### config.mk
export PLATFORM = ihp-sg13g2
export DESIGN_NAME = muldiv_unit_flat
export DESIGN_NICKNAME = d
export VERILOG_FILES = /design/src/rtl/muldiv_unit_if.sv /design/src/rtl/muldiv_unit.sv /design/src/flat_wrapper.sv
export SDC_FILE = /design/constraint.sdc
export NUM_CORES = 1
export LEC_CHECK = 0
export BUFFER_PORTS_ARGS = -buffer_cell sg13g2_buf_2
export CAP_MARGIN = 5
export CORE_MARGIN = 22
export CORE_UTILIZATION = 55
export CTS_BUF_LIST = sg13g2_buf_16
export DETAILED_ROUTE_END_ITERATION = 8
export HOLD_SLACK_MARGIN = 0.12
export PLACE_DENSITY = 0.8
export SKIP_LAST_GASP = 1
export SYNTH_ARGS = -nofsm -noshare
export SYNTH_HDL_FRONTEND = slang
export SYNTH_SLANG_ARGS = --single-unit
### constraint.sdc
create_clock -name clk -period 2.4 [get_ports clk]
set_clock_uncertainty 0.1 [all_clocks]
set_input_delay 0.48 -clock clk [delete_from_list [all_inputs] [get_ports clk]]
set_output_delay 0.48 -clock clk [all_outputs]
set_load 0.1 [all_outputs]
### src/rtl/muldiv_unit_if.sv
// Issue/result bundle between the control unit and the multiply/divide unit.
interface muldiv_unit_if #(
  parameter int WIDTH = 32
);
  logic             start;
  logic [2:0]       op;
  logic [WIDTH-1:0] A;
  logic [WIDTH-1:0] B;
  logic             busy;
  logic             done;
  logic [WIDTH-1:0] hi;
  logic [WIDTH-1:0] lo;

  modport master (output start, op, A, B, input busy, done, hi, lo);
  modport slave  (input start, op, A, B, output busy, done, hi, lo);
endinterface

### src/rtl/muldiv_unit.sv
// Multi-cycle MULT/MULTU/DIV/DIVU/MTHI/MTLO unit with architectural HI/LO registers.
// Define MULDIV_FAST_MULT_EN to compute MULT/MULTU with a single-cycle multiplier.
module muldiv_unit #(
  parameter int WIDTH = 32
) (
  input  logic          clk,
  input  logic          rstn,
  muldiv_unit_if.slave  bus
);
  localparam int CW = (WIDTH > 1) ? $clog2(WIDTH) : 1;

  typedef enum logic [1:0] {IDLE, CALC, FIX} state_t;

  state_t             state_reg;
  logic               is_div_reg;
  logic               neg_q_reg;
  logic               neg_r_reg;
  logic [WIDTH-1:0]   a_raw_reg;
  logic [WIDTH-1:0]   mag_a_reg;
  logic [WIDTH-1:0]   mag_b_reg;
  logic [2*WIDTH-1:0] acc_reg;
  logic [CW-1:0]      cnt_reg;
  logic               busy_reg;
  logic               done_reg;
  logic [WIDTH-1:0]   hi_reg;
  logic [WIDTH-1:0]   lo_reg;

  // Operand magnitudes at issue; only MULT (000) and DIV (010) are signed.
  logic             sign_a_in, sign_b_in;
  logic [WIDTH-1:0] mag_a_in, mag_b_in;
  always_comb begin
    sign_a_in = ~bus.op[0] & bus.A[WIDTH-1];
    sign_b_in = ~bus.op[0] & bus.B[WIDTH-1];
    mag_a_in  = sign_a_in ? (-bus.A) : bus.A;
    mag_b_in  = sign_b_in ? (-bus.B) : bus.B;
  end

  // One iteration: shift-add for multiply, restoring shift-subtract for divide.
  logic [WIDTH:0]     mul_sum, div_sh, div_diff;
  logic [2*WIDTH-1:0] acc_step;
  always_comb begin
    mul_sum  = {1'b0, acc_reg[2*WIDTH-1:WIDTH]} + {1'b0, (acc_reg[0] ? mag_a_reg : {WIDTH{1'b0}})};
    div_sh   = {acc_reg[2*WIDTH-1:WIDTH], acc_reg[WIDTH-1]};
    div_diff = div_sh - {1'b0, mag_b_reg};
    if (is_div_reg) begin
      if (div_diff[WIDTH]) acc_step = {div_sh[WIDTH-1:0], acc_reg[WIDTH-2:0], 1'b0};
      else                 acc_step = {div_diff[WIDTH-1:0], acc_reg[WIDTH-2:0], 1'b1};
    end else begin
      acc_step = {mul_sum, acc_reg[WIDTH-1:1]};
    end
  end

  logic [2*WIDTH-1:0] prod, prod_fix;
  logic [WIDTH-1:0]   q_fix, r_fix;
  always_comb begin
`ifdef MULDIV_FAST_MULT_EN
    prod = {{WIDTH{1'b0}}, mag_a_reg} * {{WIDTH{1'b0}}, mag_b_reg};
`else
    prod = acc_reg;
`endif
    prod_fix = neg_q_reg ? (-prod) : prod;
    q_fix    = neg_q_reg ? (-acc_reg[WIDTH-1:0]) : acc_reg[WIDTH-1:0];
    r_fix    = neg_r_reg ? (-acc_reg[2*WIDTH-1:WIDTH]) : acc_reg[2*WIDTH-1:WIDTH];
  end

  always_ff @(posedge clk or negedge rstn) begin
    if (!rstn) begin
      state_reg  <= IDLE;
      is_div_reg <= 1'b0;
      neg_q_reg  <= 1'b0;
      neg_r_reg  <= 1'b0;
      a_raw_reg  <= '0;
      mag_a_reg  <= '0;
      mag_b_reg  <= '0;
      acc_reg    <= '0;
      cnt_reg    <= '0;
      busy_reg   <= 1'b0;
      done_reg   <= 1'b0;
      hi_reg     <= '0;
      lo_reg     <= '0;
    end else begin
      done_reg <= 1'b0;
      case (state_reg)
        IDLE: begin
          if (bus.start) begin
            if (!bus.op[2]) begin
              is_div_reg <= bus.op[1];
              neg_q_reg  <= sign_a_in ^ sign_b_in;
              neg_r_reg  <= sign_a_in;
              a_raw_reg  <= bus.A;
              mag_a_reg  <= mag_a_in;
              mag_b_reg  <= mag_b_in;
              // Multiplier sits in the low half for multiply, dividend for divide.
              acc_reg    <= {{WIDTH{1'b0}}, (bus.op[1] ? mag_a_in : mag_b_in)};
              cnt_reg    <= CW'(WIDTH - 1);
              busy_reg   <= 1'b1;
`ifdef MULDIV_FAST_MULT_EN
              state_reg  <= bus.op[1] ? CALC : FIX;
`else
              state_reg  <= CALC;
`endif
            end else if (!bus.op[1]) begin
              if (bus.op[0]) lo_reg <= bus.A;
              else           hi_reg <= bus.A;
            end
          end
        end
        CALC: begin
          acc_reg <= acc_step;
          cnt_reg <= cnt_reg - CW'(1);
          if (cnt_reg == '0) state_reg <= FIX;
        end
        FIX: begin
          if (is_div_reg) begin
            if (mag_b_reg == '0) begin
              hi_reg <= a_raw_reg;
              lo_reg <= '1;
            end else begin
              hi_reg <= r_fix;
              lo_reg <= q_fix;
            end
          end else begin
            {hi_reg, lo_reg} <= prod_fix;
          end
          done_reg  <= 1'b1;
          busy_reg  <= 1'b0;
          state_reg <= IDLE;
        end
        default: state_reg <= IDLE;
      endcase
    end
  end

  assign bus.busy = busy_reg;
  assign bus.done = done_reg;
  assign bus.hi   = hi_reg;
  assign bus.lo   = lo_reg;
endmodule

### src/flat_wrapper.sv
// flat-port wrapper written by rule: the top's interface ports become plain ports
module muldiv_unit_flat 
#(
  parameter int WIDTH = 32
)
  (clk, rstn, bus_start, bus_op, bus_A, bus_B, bus_busy, bus_done, bus_hi, bus_lo);
  muldiv_unit_if #(.WIDTH(WIDTH)) bus_i ();
  input  logic clk;
  input  logic rstn;
  input wire logic [$bits(bus_i.start)-1:0] bus_start;
  input wire logic [$bits(bus_i.op)-1:0] bus_op;
  input wire logic [$bits(bus_i.A)-1:0] bus_A;
  input wire logic [$bits(bus_i.B)-1:0] bus_B;
  output wire logic [$bits(bus_i.busy)-1:0] bus_busy;
  output wire logic [$bits(bus_i.done)-1:0] bus_done;
  output wire logic [$bits(bus_i.hi)-1:0] bus_hi;
  output wire logic [$bits(bus_i.lo)-1:0] bus_lo;
  assign bus_i.start = bus_start;
  assign bus_i.op = bus_op;
  assign bus_i.A = bus_A;
  assign bus_i.B = bus_B;
  assign bus_busy = bus_i.busy;
  assign bus_done = bus_i.done;
  assign bus_hi = bus_i.hi;
  assign bus_lo = bus_i.lo;
  muldiv_unit #(.WIDTH(WIDTH)) u_core (.clk(clk), .rstn(rstn), .bus(bus_i));
endmodule
### ihp-sg13g2_excerpts/config.mk
# From ihp-sg13g2/config.mk (excerpt)
# The design's config.mk overrides what is set with ?=.
export DONT_USE_CELLS += \
sg13g2_lgcp_1 \
sg13g2_sighold \
sg13g2_slgcp_1 \
sg13g2_dfrbp_2
export IO_PLACER_V ?= Metal2
export IO_PLACER_H ?= Metal3
export MIN_ROUTING_LAYER    ?= Metal2
export MAX_ROUTING_LAYER    ?= Metal5
### ihp-sg13g2_excerpts/tech.lef
# From ihp-sg13g2/lef/sg13g2_tech.lef (excerpt)
LAYER Metal2
  TYPE ROUTING ;
  DIRECTION VERTICAL ;
  PITCH 0.48 ;
  WIDTH 0.20 ;
END Metal2
LAYER Metal3
  TYPE ROUTING ;
  DIRECTION HORIZONTAL ;
  PITCH 0.42 ;
  WIDTH 0.20 ;
END Metal3
LAYER Metal4
  TYPE ROUTING ;
  DIRECTION VERTICAL ;
  PITCH 0.48 ;
  WIDTH 0.20 ;
END Metal4
LAYER Metal5
  TYPE ROUTING ;
  DIRECTION HORIZONTAL ;
  PITCH 0.42 ;
  WIDTH 0.20 ;
END Metal5
# From ihp-sg13g2/lef/sg13g2_stdcell.lef (excerpt)
SITE CoreSite
  CLASS CORE ;
  SIZE 0.48 BY 3.78 ;
END CoreSite
### ihp-sg13g2_excerpts/setRC.tcl
# From ihp-sg13g2/setRC.tcl (excerpt)
# Resistance in kohm and capacitance in pF, per um of wire. Final timing uses extracted values instead.
set_layer_rc -layer Metal2 -resistance 2.53519E-03 -capacitance 1.69121E-04
set_layer_rc -layer Metal3 -resistance 1.54329E-03 -capacitance 1.82832E-04
set_layer_rc -layer Metal4 -resistance 6.31424E-04 -capacitance 1.66454E-04
set_layer_rc -layer Metal5 -resistance 6.84051E-04 -capacitance 8.57431E-05
set_wire_rc -signal -resistance 2.07259E-03 -capacitance 1.73072E-04
set_wire_rc -clock -resistance 2.48603E-03 -capacitance 1.44812E-04
### ihp-sg13g2_excerpts/cells.lib
/* Excerpt of the cell library that the flow read, with its values unchanged. It holds, for a
   selection of cell families, the type with the most instances after synthesis. It also covers part
   of the worst setup path after synthesis. Some of that path's arcs have their delay table, with
   only the index points near the path's slews and loads. Other cells, attributes and tables are
   omitted. */
/* ihp-sg13g2/lib/sg13g2_stdcell_typ_1p20V_25C.lib */
library (sg13g2_stdcell_typ_1p20V_25C) {
  delay_model : table_lookup;
  capacitive_load_unit (1,pf);
  leakage_power_unit : "1pW";
  time_unit : "1ns";
  voltage_unit : "1V";
  nom_temperature : 25;
  nom_voltage : 1.2;
  operating_conditions (sg13g2_stdcell_typ_1p20V_25C) {
    process : 1;
    temperature : 25;
    voltage : 1.2;
  }
  lu_table_template (TIMING_DELAY_7x7ds1) {
    variable_1 : input_net_transition;
    variable_2 : total_output_net_capacitance;
  }
  cell (sg13g2_a21oi_1) {
    area : 9.072;
    pin (Y) {
      direction : "output";
      function : "!((A1*A2)+B1)";
      timing () {
        related_pin : "A2";
        timing_sense : negative_unate;
        timing_type : combinational;
        cell_fall (TIMING_DELAY_7x7ds1) {
          index_1 ("0.0966, 0.174, 0.3294");
          index_2 ("0.001, 0.0234");
          values ( \
            "0.0725252, 0.175583", \
            "0.0914559, 0.207923", \
            "0.117786, 0.261257" \
          );
        }
      }
    }
    pin (A1) {
      direction : "input";
      capacitance : 0.00301392;
    }
    pin (A2) {
      direction : "input";
      capacitance : 0.00304949;
    }
    pin (B1) {
      direction : "input";
      capacitance : 0.00287829;
    }
  }
  cell (sg13g2_buf_1) {
    area : 7.2576;
    cell_leakage_power : 110.317;
    pin (X) {
      direction : "output";
      function : "A";
    }
    pin (A) {
      direction : "input";
      capacitance : 0.00226339;
    }
  }
  cell (sg13g2_buf_2) {
    area : 9.072;
    pin (X) {
      direction : "output";
      function : "A";
      timing () {
        related_pin : "A";
        timing_sense : positive_unate;
        timing_type : combinational;
        cell_fall (TIMING_DELAY_7x7ds1) {
          index_1 ("0.0186, 0.0966");
          index_2 ("0.001, 0.0468");
          values ( \
            "0.0610477, 0.122568", \
            "0.0973287, 0.160149" \
          );
        }
      }
    }
    pin (A) {
      direction : "input";
      capacitance : 0.00261926;
    }
  }
  cell (sg13g2_nand2_1) {
    area : 7.2576;
    cell_leakage_power : 81.2456;
    pin (Y) {
      direction : "output";
      function : "!(A*B)";
    }
    pin (A) {
      direction : "input";
      capacitance : 0.00288593;
    }
    pin (B) {
      direction : "input";
      capacitance : 0.00297812;
    }
  }
  cell (sg13g2_nand4_1) {
    area : 10.8864;
    pin (Y) {
      direction : "output";
      function : "!(A*B*C*D)";
      timing () {
        related_pin : "C";
        timing_sense : negative_unate;
        timing_type : combinational;
        cell_fall (TIMING_DELAY_7x7ds1) {
          index_1 ("0.0966, 0.174, 0.3294");
          index_2 ("0.001, 0.0234, 0.039");
          values ( \
            "0.10484, 0.287102, 0.410026", \
            "0.122763, 0.31317, 0.436788", \
            "0.149237, 0.359991, 0.487556" \
          );
        }
      }
    }
    pin (A) {
      direction : "input";
      capacitance : 0.00287103;
    }
    pin (B) {
      direction : "input";
      capacitance : 0.00301034;
    }
    pin (C) {
      direction : "input";
      capacitance : 0.00302907;
    }
    pin (D) {
      direction : "input";
      capacitance : 0.00299934;
    }
  }
  cell (sg13g2_o21ai_1) {
    area : 9.072;
    cell_leakage_power : 126.64;
    pin (Y) {
      direction : "output";
      function : "!((A1+A2)*B1)";
    }
    pin (A1) {
      direction : "input";
      capacitance : 0.00337155;
    }
    pin (A2) {
      direction : "input";
      capacitance : 0.0033406;
    }
    pin (B1) {
      direction : "input";
      capacitance : 0.00320963;
    }
  }
  cell (sg13g2_or4_1) {
    area : 14.5152;
    pin (X) {
      direction : "output";
      function : "(A+B+C+D)";
      timing () {
        related_pin : "B";
        timing_sense : positive_unate;
        timing_type : combinational;
        cell_fall (TIMING_DELAY_7x7ds1) {
          index_1 ("0.0186, 0.0966, 0.174");
          index_2 ("0.001, 0.0234");
          values ( \
            "0.181325, 0.268258", \
            "0.207851, 0.294941", \
            "0.227657, 0.315357" \
          );
        }
      }
    }
    pin (A) {
      direction : "input";
      capacitance : 0.00258785;
    }
    pin (B) {
      direction : "input";
      capacitance : 0.00249715;
    }
    pin (C) {
      direction : "input";
      capacitance : 0.00246439;
    }
    pin (D) {
      direction : "input";
      capacitance : 0.00238229;
    }
  }
}
### The excerpt's cells in the synthesized netlist

Instances and area:

| cell | count | area (um2) |
|---|---|---|
| o21ai_1 | 360 | 3,265.9 |
| nand2_1 | 341 | 2,474.8 |
| buf_1 | 278 | 2,017.6 |
| a21oi_1 | 198 | 1,796.3 |
| buf_2 | 51 | 462.7 |
| nand4_1 | 21 | 228.6 |
| or4_1 | 13 | 188.7 |
| types not in the excerpt (30) | 1,366 | 23,892.9 |
| total | 2,628 | 34,327.5 |

### Slew, load and delay along the worst setup path after synthesis

OpenSTA, ideal clock, no wires.

| start of the path | value |
|---|---|
| path type | reg2reg |
| clock arrival at the launching flip-flop | 0.0000 ns |

Arcs:

| cell | arc | edges | input slew (ns) | fanout | load (pF) | cell delay (ns) | arrival at the output (ns) |
|---|---|---|---|---|---|---|---|
| dfrbpq_1 | CLK to Q | rise to fall | 0.0000 | 1 | 0.0026 | 0.1492 | 0.1492 |
| buf_2 | A to X | fall to fall | 0.0190 | 6 | 0.0194 | 0.0859 | 0.2351 |
| or4_1 | B to X | fall to fall | 0.0423 | 1 | 0.0026 | 0.1955 | 0.4306 |
| buf_2 | A to X | fall to fall | 0.0408 | 3 | 0.0114 | 0.0853 | 0.5159 |
| nor4_2 | C to Y | fall to rise | 0.0314 | 4 | 0.0123 | 0.1636 | 0.6795 |
| nand4_1 | C to Y | rise to fall | 0.1658 | 3 | 0.0075 | 0.1760 | 0.8555 |
| or4_1 | C to X | fall to fall | 0.1286 | 1 | 0.0026 | 0.2069 | 1.0624 |
| buf_2 | A to X | fall to fall | 0.0415 | 4 | 0.0105 | 0.0845 | 1.1469 |
| nand2b_2 | A_N to Y | fall to fall | 0.0302 | 4 | 0.0109 | 0.1123 | 1.2592 |
| or3_1 | B to X | fall to fall | 0.0678 | 1 | 0.0036 | 0.1544 | 1.4136 |
| buf_4 | A to X | fall to fall | 0.0361 | 6 | 0.0167 | 0.0817 | 1.4954 |
| or4_1 | C to X | fall to fall | 0.0284 | 1 | 0.0036 | 0.1793 | 1.6747 |
| buf_4 | A to X | fall to fall | 0.0439 | 4 | 0.0153 | 0.0845 | 1.7592 |
| nor4_2 | C to Y | fall to rise | 0.0276 | 3 | 0.0090 | 0.1424 | 1.9016 |
| a21oi_1 | A2 to Y | rise to fall | 0.1418 | 1 | 0.0050 | 0.1034 | 2.0050 |
| mux2_1 | S to X | fall to rise | 0.0629 | 1 | 0.0031 | 0.1410 | 2.1460 |
| nand4_1 | D to Y | rise to fall | 0.0331 | 1 | 0.0031 | 0.1047 | 2.2507 |
| o21ai_1 | B1 to Y | fall to rise | 0.0911 | 1 | 0.0014 | 0.0501 | 2.3007 |

| at the end point | value |
|---|---|
| data arrival time | 2.3007 ns |
| data required time | 2.1702 ns |
| slack | -0.1306 ns |

==> run summary <==
The run finished, with violations left. The checks that failed: setup timing. When the netlist entered floorplanning its net count stood at 2698. The Metal3 routing resource usage after global routing is 0.214.

The utilization after layout is 0.656, and the overall fraction of global-route tracks in use is 0.141. By instance count, the cell type seen most on the critical path is sg13g2_o21ai_1. Summing all non-filler instances in the final layout gives an area of 40200 um2. The later pin in the worst-skew pair is clocked with a latency of 260 ps.

The area growth from synthesis to layout was 17.2%; the number of iterations in the first detailed-routing pass was 6. CTS saw 235 sinks. In the final design database the tool counted 3156 nets. Synthesis produced 2628 cells. The first-pass GRT wire length was 142000 um; the die footprint was 86300 um2. For this block, the initial DRC count from the detailed router was 2019. The synthesized netlist occupies a cell area of 34300 um2. Number of flip-flops in the largest register: 64. Worst-case vdd ir drop: 26.8 mV. The logs give 385 MHz for the maximum achievable frequency and 1.61 uW for the leakage power figure.

Via count of the first global-routing pass: 19658. The global routing stage identified its most utilized layer as Metal2. The path category of the worst min-delay check is reg2reg. The category of the most critical setup path is reg2reg. The mean number of vias per cell is 6.98, and the final cell count without fillers is 3087. The number of antenna violations at the first check in global routing is 0, and the largest net degree at the start of global routing is 9. Routability-driven placement finished with a final weighted congestion of 0.558. Synthesis instantiated 37 different standard cells from the library.

The run gives 0 as the final antenna diode count. Critical path endpoint category: a register. The count of warnings emitted by yosys is 1, and the endpoint required time on the critical path is 2440 ps. Worst setup slack before clock tree synthesis: -282 ps. Yosys instantiated no cell more often than sg13g2_o21ai_1. The run gives 0 as the count of final max-slew check failures.

Including well taps, the total number of placed cells is 2999. Buffers inserted during clock tree synthesis total 39. The post-detailed-placement cell area was 37200 um2. The share of layout cells above drive strength 1 came out at 0.111. The remaining antenna violation count came out at 0. The tools report the number of endpoints with negative hold slack in the final report as 0.

Among all flip-flop cells after synthesis, the most frequent one is sg13g2_dfrbpq_1. Summed over all layers, the routed wires come to 96600 um. The total congestion overflow is 0.

The run gives 55 as the number of endpoints failing setup at the final stage. For the placed wire-length estimate after detailed placement, the log shows 77000 um. STA classifies the critical path startpoint as a register.

For this design, the slowest cell found on the critical path is sg13g2_xor2_1. Across the run, the number of max-cap violations was 0. TritonCTS built the clock tree. By count the netlist is led by sg13g2_o21ai_1, sg13g2_nand2_1, sg13g2_buf_1, sg13g2_dfrbpq_1, sg13g2_a21oi_1. After detailed routing, the average wire length per cell comes to 31.3 um.

The clock-pin slew on the worst setup and hold paths is 20 ps, and the maximum fanout along the worst path is 5. Library cell occupying the most area in the post-synthesis netlist: sg13g2_dfrbpq_1. Residual DRC count: 0. Setup repair after global routing could not meet its margin everywhere. Buffers placed on the I/O ports in this run total 135. The transition time of the tightest slew-check pin was 491 ps; the number of max-fanout violations in the final report was 0. The logs give 0.804 for the relative slew slack and 0.560 for the effective utilization at floorplan. The average footprint of a synthesized cell works out to 13.1 um2. For this design the ratio of total power to cell area is 680 nW/um2. The root buffer cell was sg13g2_buf_16.

The routing usage on Metal4 was 0.0214; the count of standard-cell rows was 65. The number of stages on the worst hold path was 2; the number of cells on the worst reg-to-reg path was 19. Traced cell by cell, the critical path runs through buf_8 > inv_1 > a221oi_1 > o21ai_1 > o21ai_1 > o21ai_1 > buf_2 > nand4_1 > buf_2 > a22oi_1 > buf_1 > o21ai_1 > o21ai_1 > xor2_1 > buf_8 > buf_16 > or3_1 > nand3_1 > a21o_1.

The maximum single-stage delay on the critical path was 230 ps; the number of synthesized register bits was 235. The logs give 0.335 for the post-synthesis sequential area ratio and 0.345 for the Metal2 usage. In the post-synthesis netlist, the biggest area contributors are sg13g2_dfrbpq_1, sg13g2_o21ai_1, sg13g2_nand2_1. Counting I/O delays and the setup requirement, the final critical path takes 2600 ps.

From bottom edge to top edge, the die measures 294 um. Counting along the longest clock path gives a buffer depth of 3. The run gives 2640 ps as the arrival time at the worst endpoint. The via count came out at 21545. The region available for standard cell placement spans 61300 um2. The ratio of final minimum period to clock period was 1.08; the floorplan die width was 294 um. For the minimum setup slack in the final design, the log shows -195 ps. Across the placement rows, the number of tap cells is 0.

Setup total negative slack on the finished layout was measured at -5030 ps. The number of primary I/O pins came out at 136. The top cell type's share of synthesized area was 0.335; the H-tree level count was 3.
## logic make-up (layout without fill, tap and decap cells)
family | after synthesis | in the layout | synth area share
compound gates | 754 | 754 | 0.220
simple gates | 928 | 928 | 0.230
buf+inv | 446 | 905 | 0.0982
mux | 41 | 41 | 0.0218
flops | 235 | 235 | 0.335
xor+xnor | 224 | 224 | 0.0947
## layout by cell type, fill, tap and decap left out, types with 69 or more instances in the layout
cell,instances
sg13g2_a21oi_1,186
sg13g2_a22oi_1,72
sg13g2_buf_1,544
sg13g2_buf_2,183
sg13g2_dfrbpq_1,230
sg13g2_inv_1,93
sg13g2_nand2_1,324
sg13g2_nand3_1,69
sg13g2_nor2_1,163
sg13g2_o21ai_1,360
sg13g2_xnor2_1,161
## routing by layer
layer / vias up / wire, um
Metal1: 9973 / -
Metal2: 9870 / 43100
Metal3: 1656 / 41100
Metal4: 46 / 11900
Metal5: - / 485
## worst max-delay path: cells and delay by family, from the launching register on
kind / cells / cell delay (ps)
simple gates: 3 / 280
compound gates: 8 / 910
xor+xnor: 1 / 230
buf+inv: 7 / 740
flops: 1 / 200
## power breakdown
| group | internal [uW] | switching (uW) |
|---|---|---|
| Sequential | 7770 | 1150 |
| Combinational | 5890 | 8690 |
| Clock | 2550 | 1290 |
## timing repair
item,CTS,global route
gates resized for setup,58,63
pin swaps,55,88
endpoints found under the setup margin,63,84
hold buffers,0,0
setup buffers,21,29
## final cells by class
cell class	count	area, um2
clock buffer	42	1910
multi-input combinational	1947	19700
timing repair buffer	763	6560
inverter	100	557
fill	2958	21100
sequential	235	11500
## through the flow
step	hold slack [ps]	total power, uW
2_1_floorplan	160	18200
3_3_place_gp	173	21400
3_5_place_dp	178	21900
4_1_cts	185	26600
5_1_grt	191	28600
6_report	185	27300
## final timing paths
kind,from,to,slack [ps]
min reg2reg,u_core.a_raw_reg[10]$_DFFE_PN0P_,u_core.a_raw_reg[10]$_DFFE_PN0P_,190
max reg2reg,u_core.acc_reg[33]$_DFFE_PN0P_,u_core.acc_reg[34]$_DFFE_PN0P_,-200
min in group asynchronous,rstn,u_core.a_raw_reg[30]$_DFFE_PN0P_,520
max,u_core.acc_reg[33]$_DFFE_PN0P_,u_core.acc_reg[34]$_DFFE_PN0P_,-200
max in group asynchronous,rstn,u_core.bus.hi[28]$_DFFE_PN0P_,1100
min,u_core.a_raw_reg[10]$_DFFE_PN0P_,u_core.a_raw_reg[10]$_DFFE_PN0P_,190
Note: power is estimated with default switching activity, not from simulation.
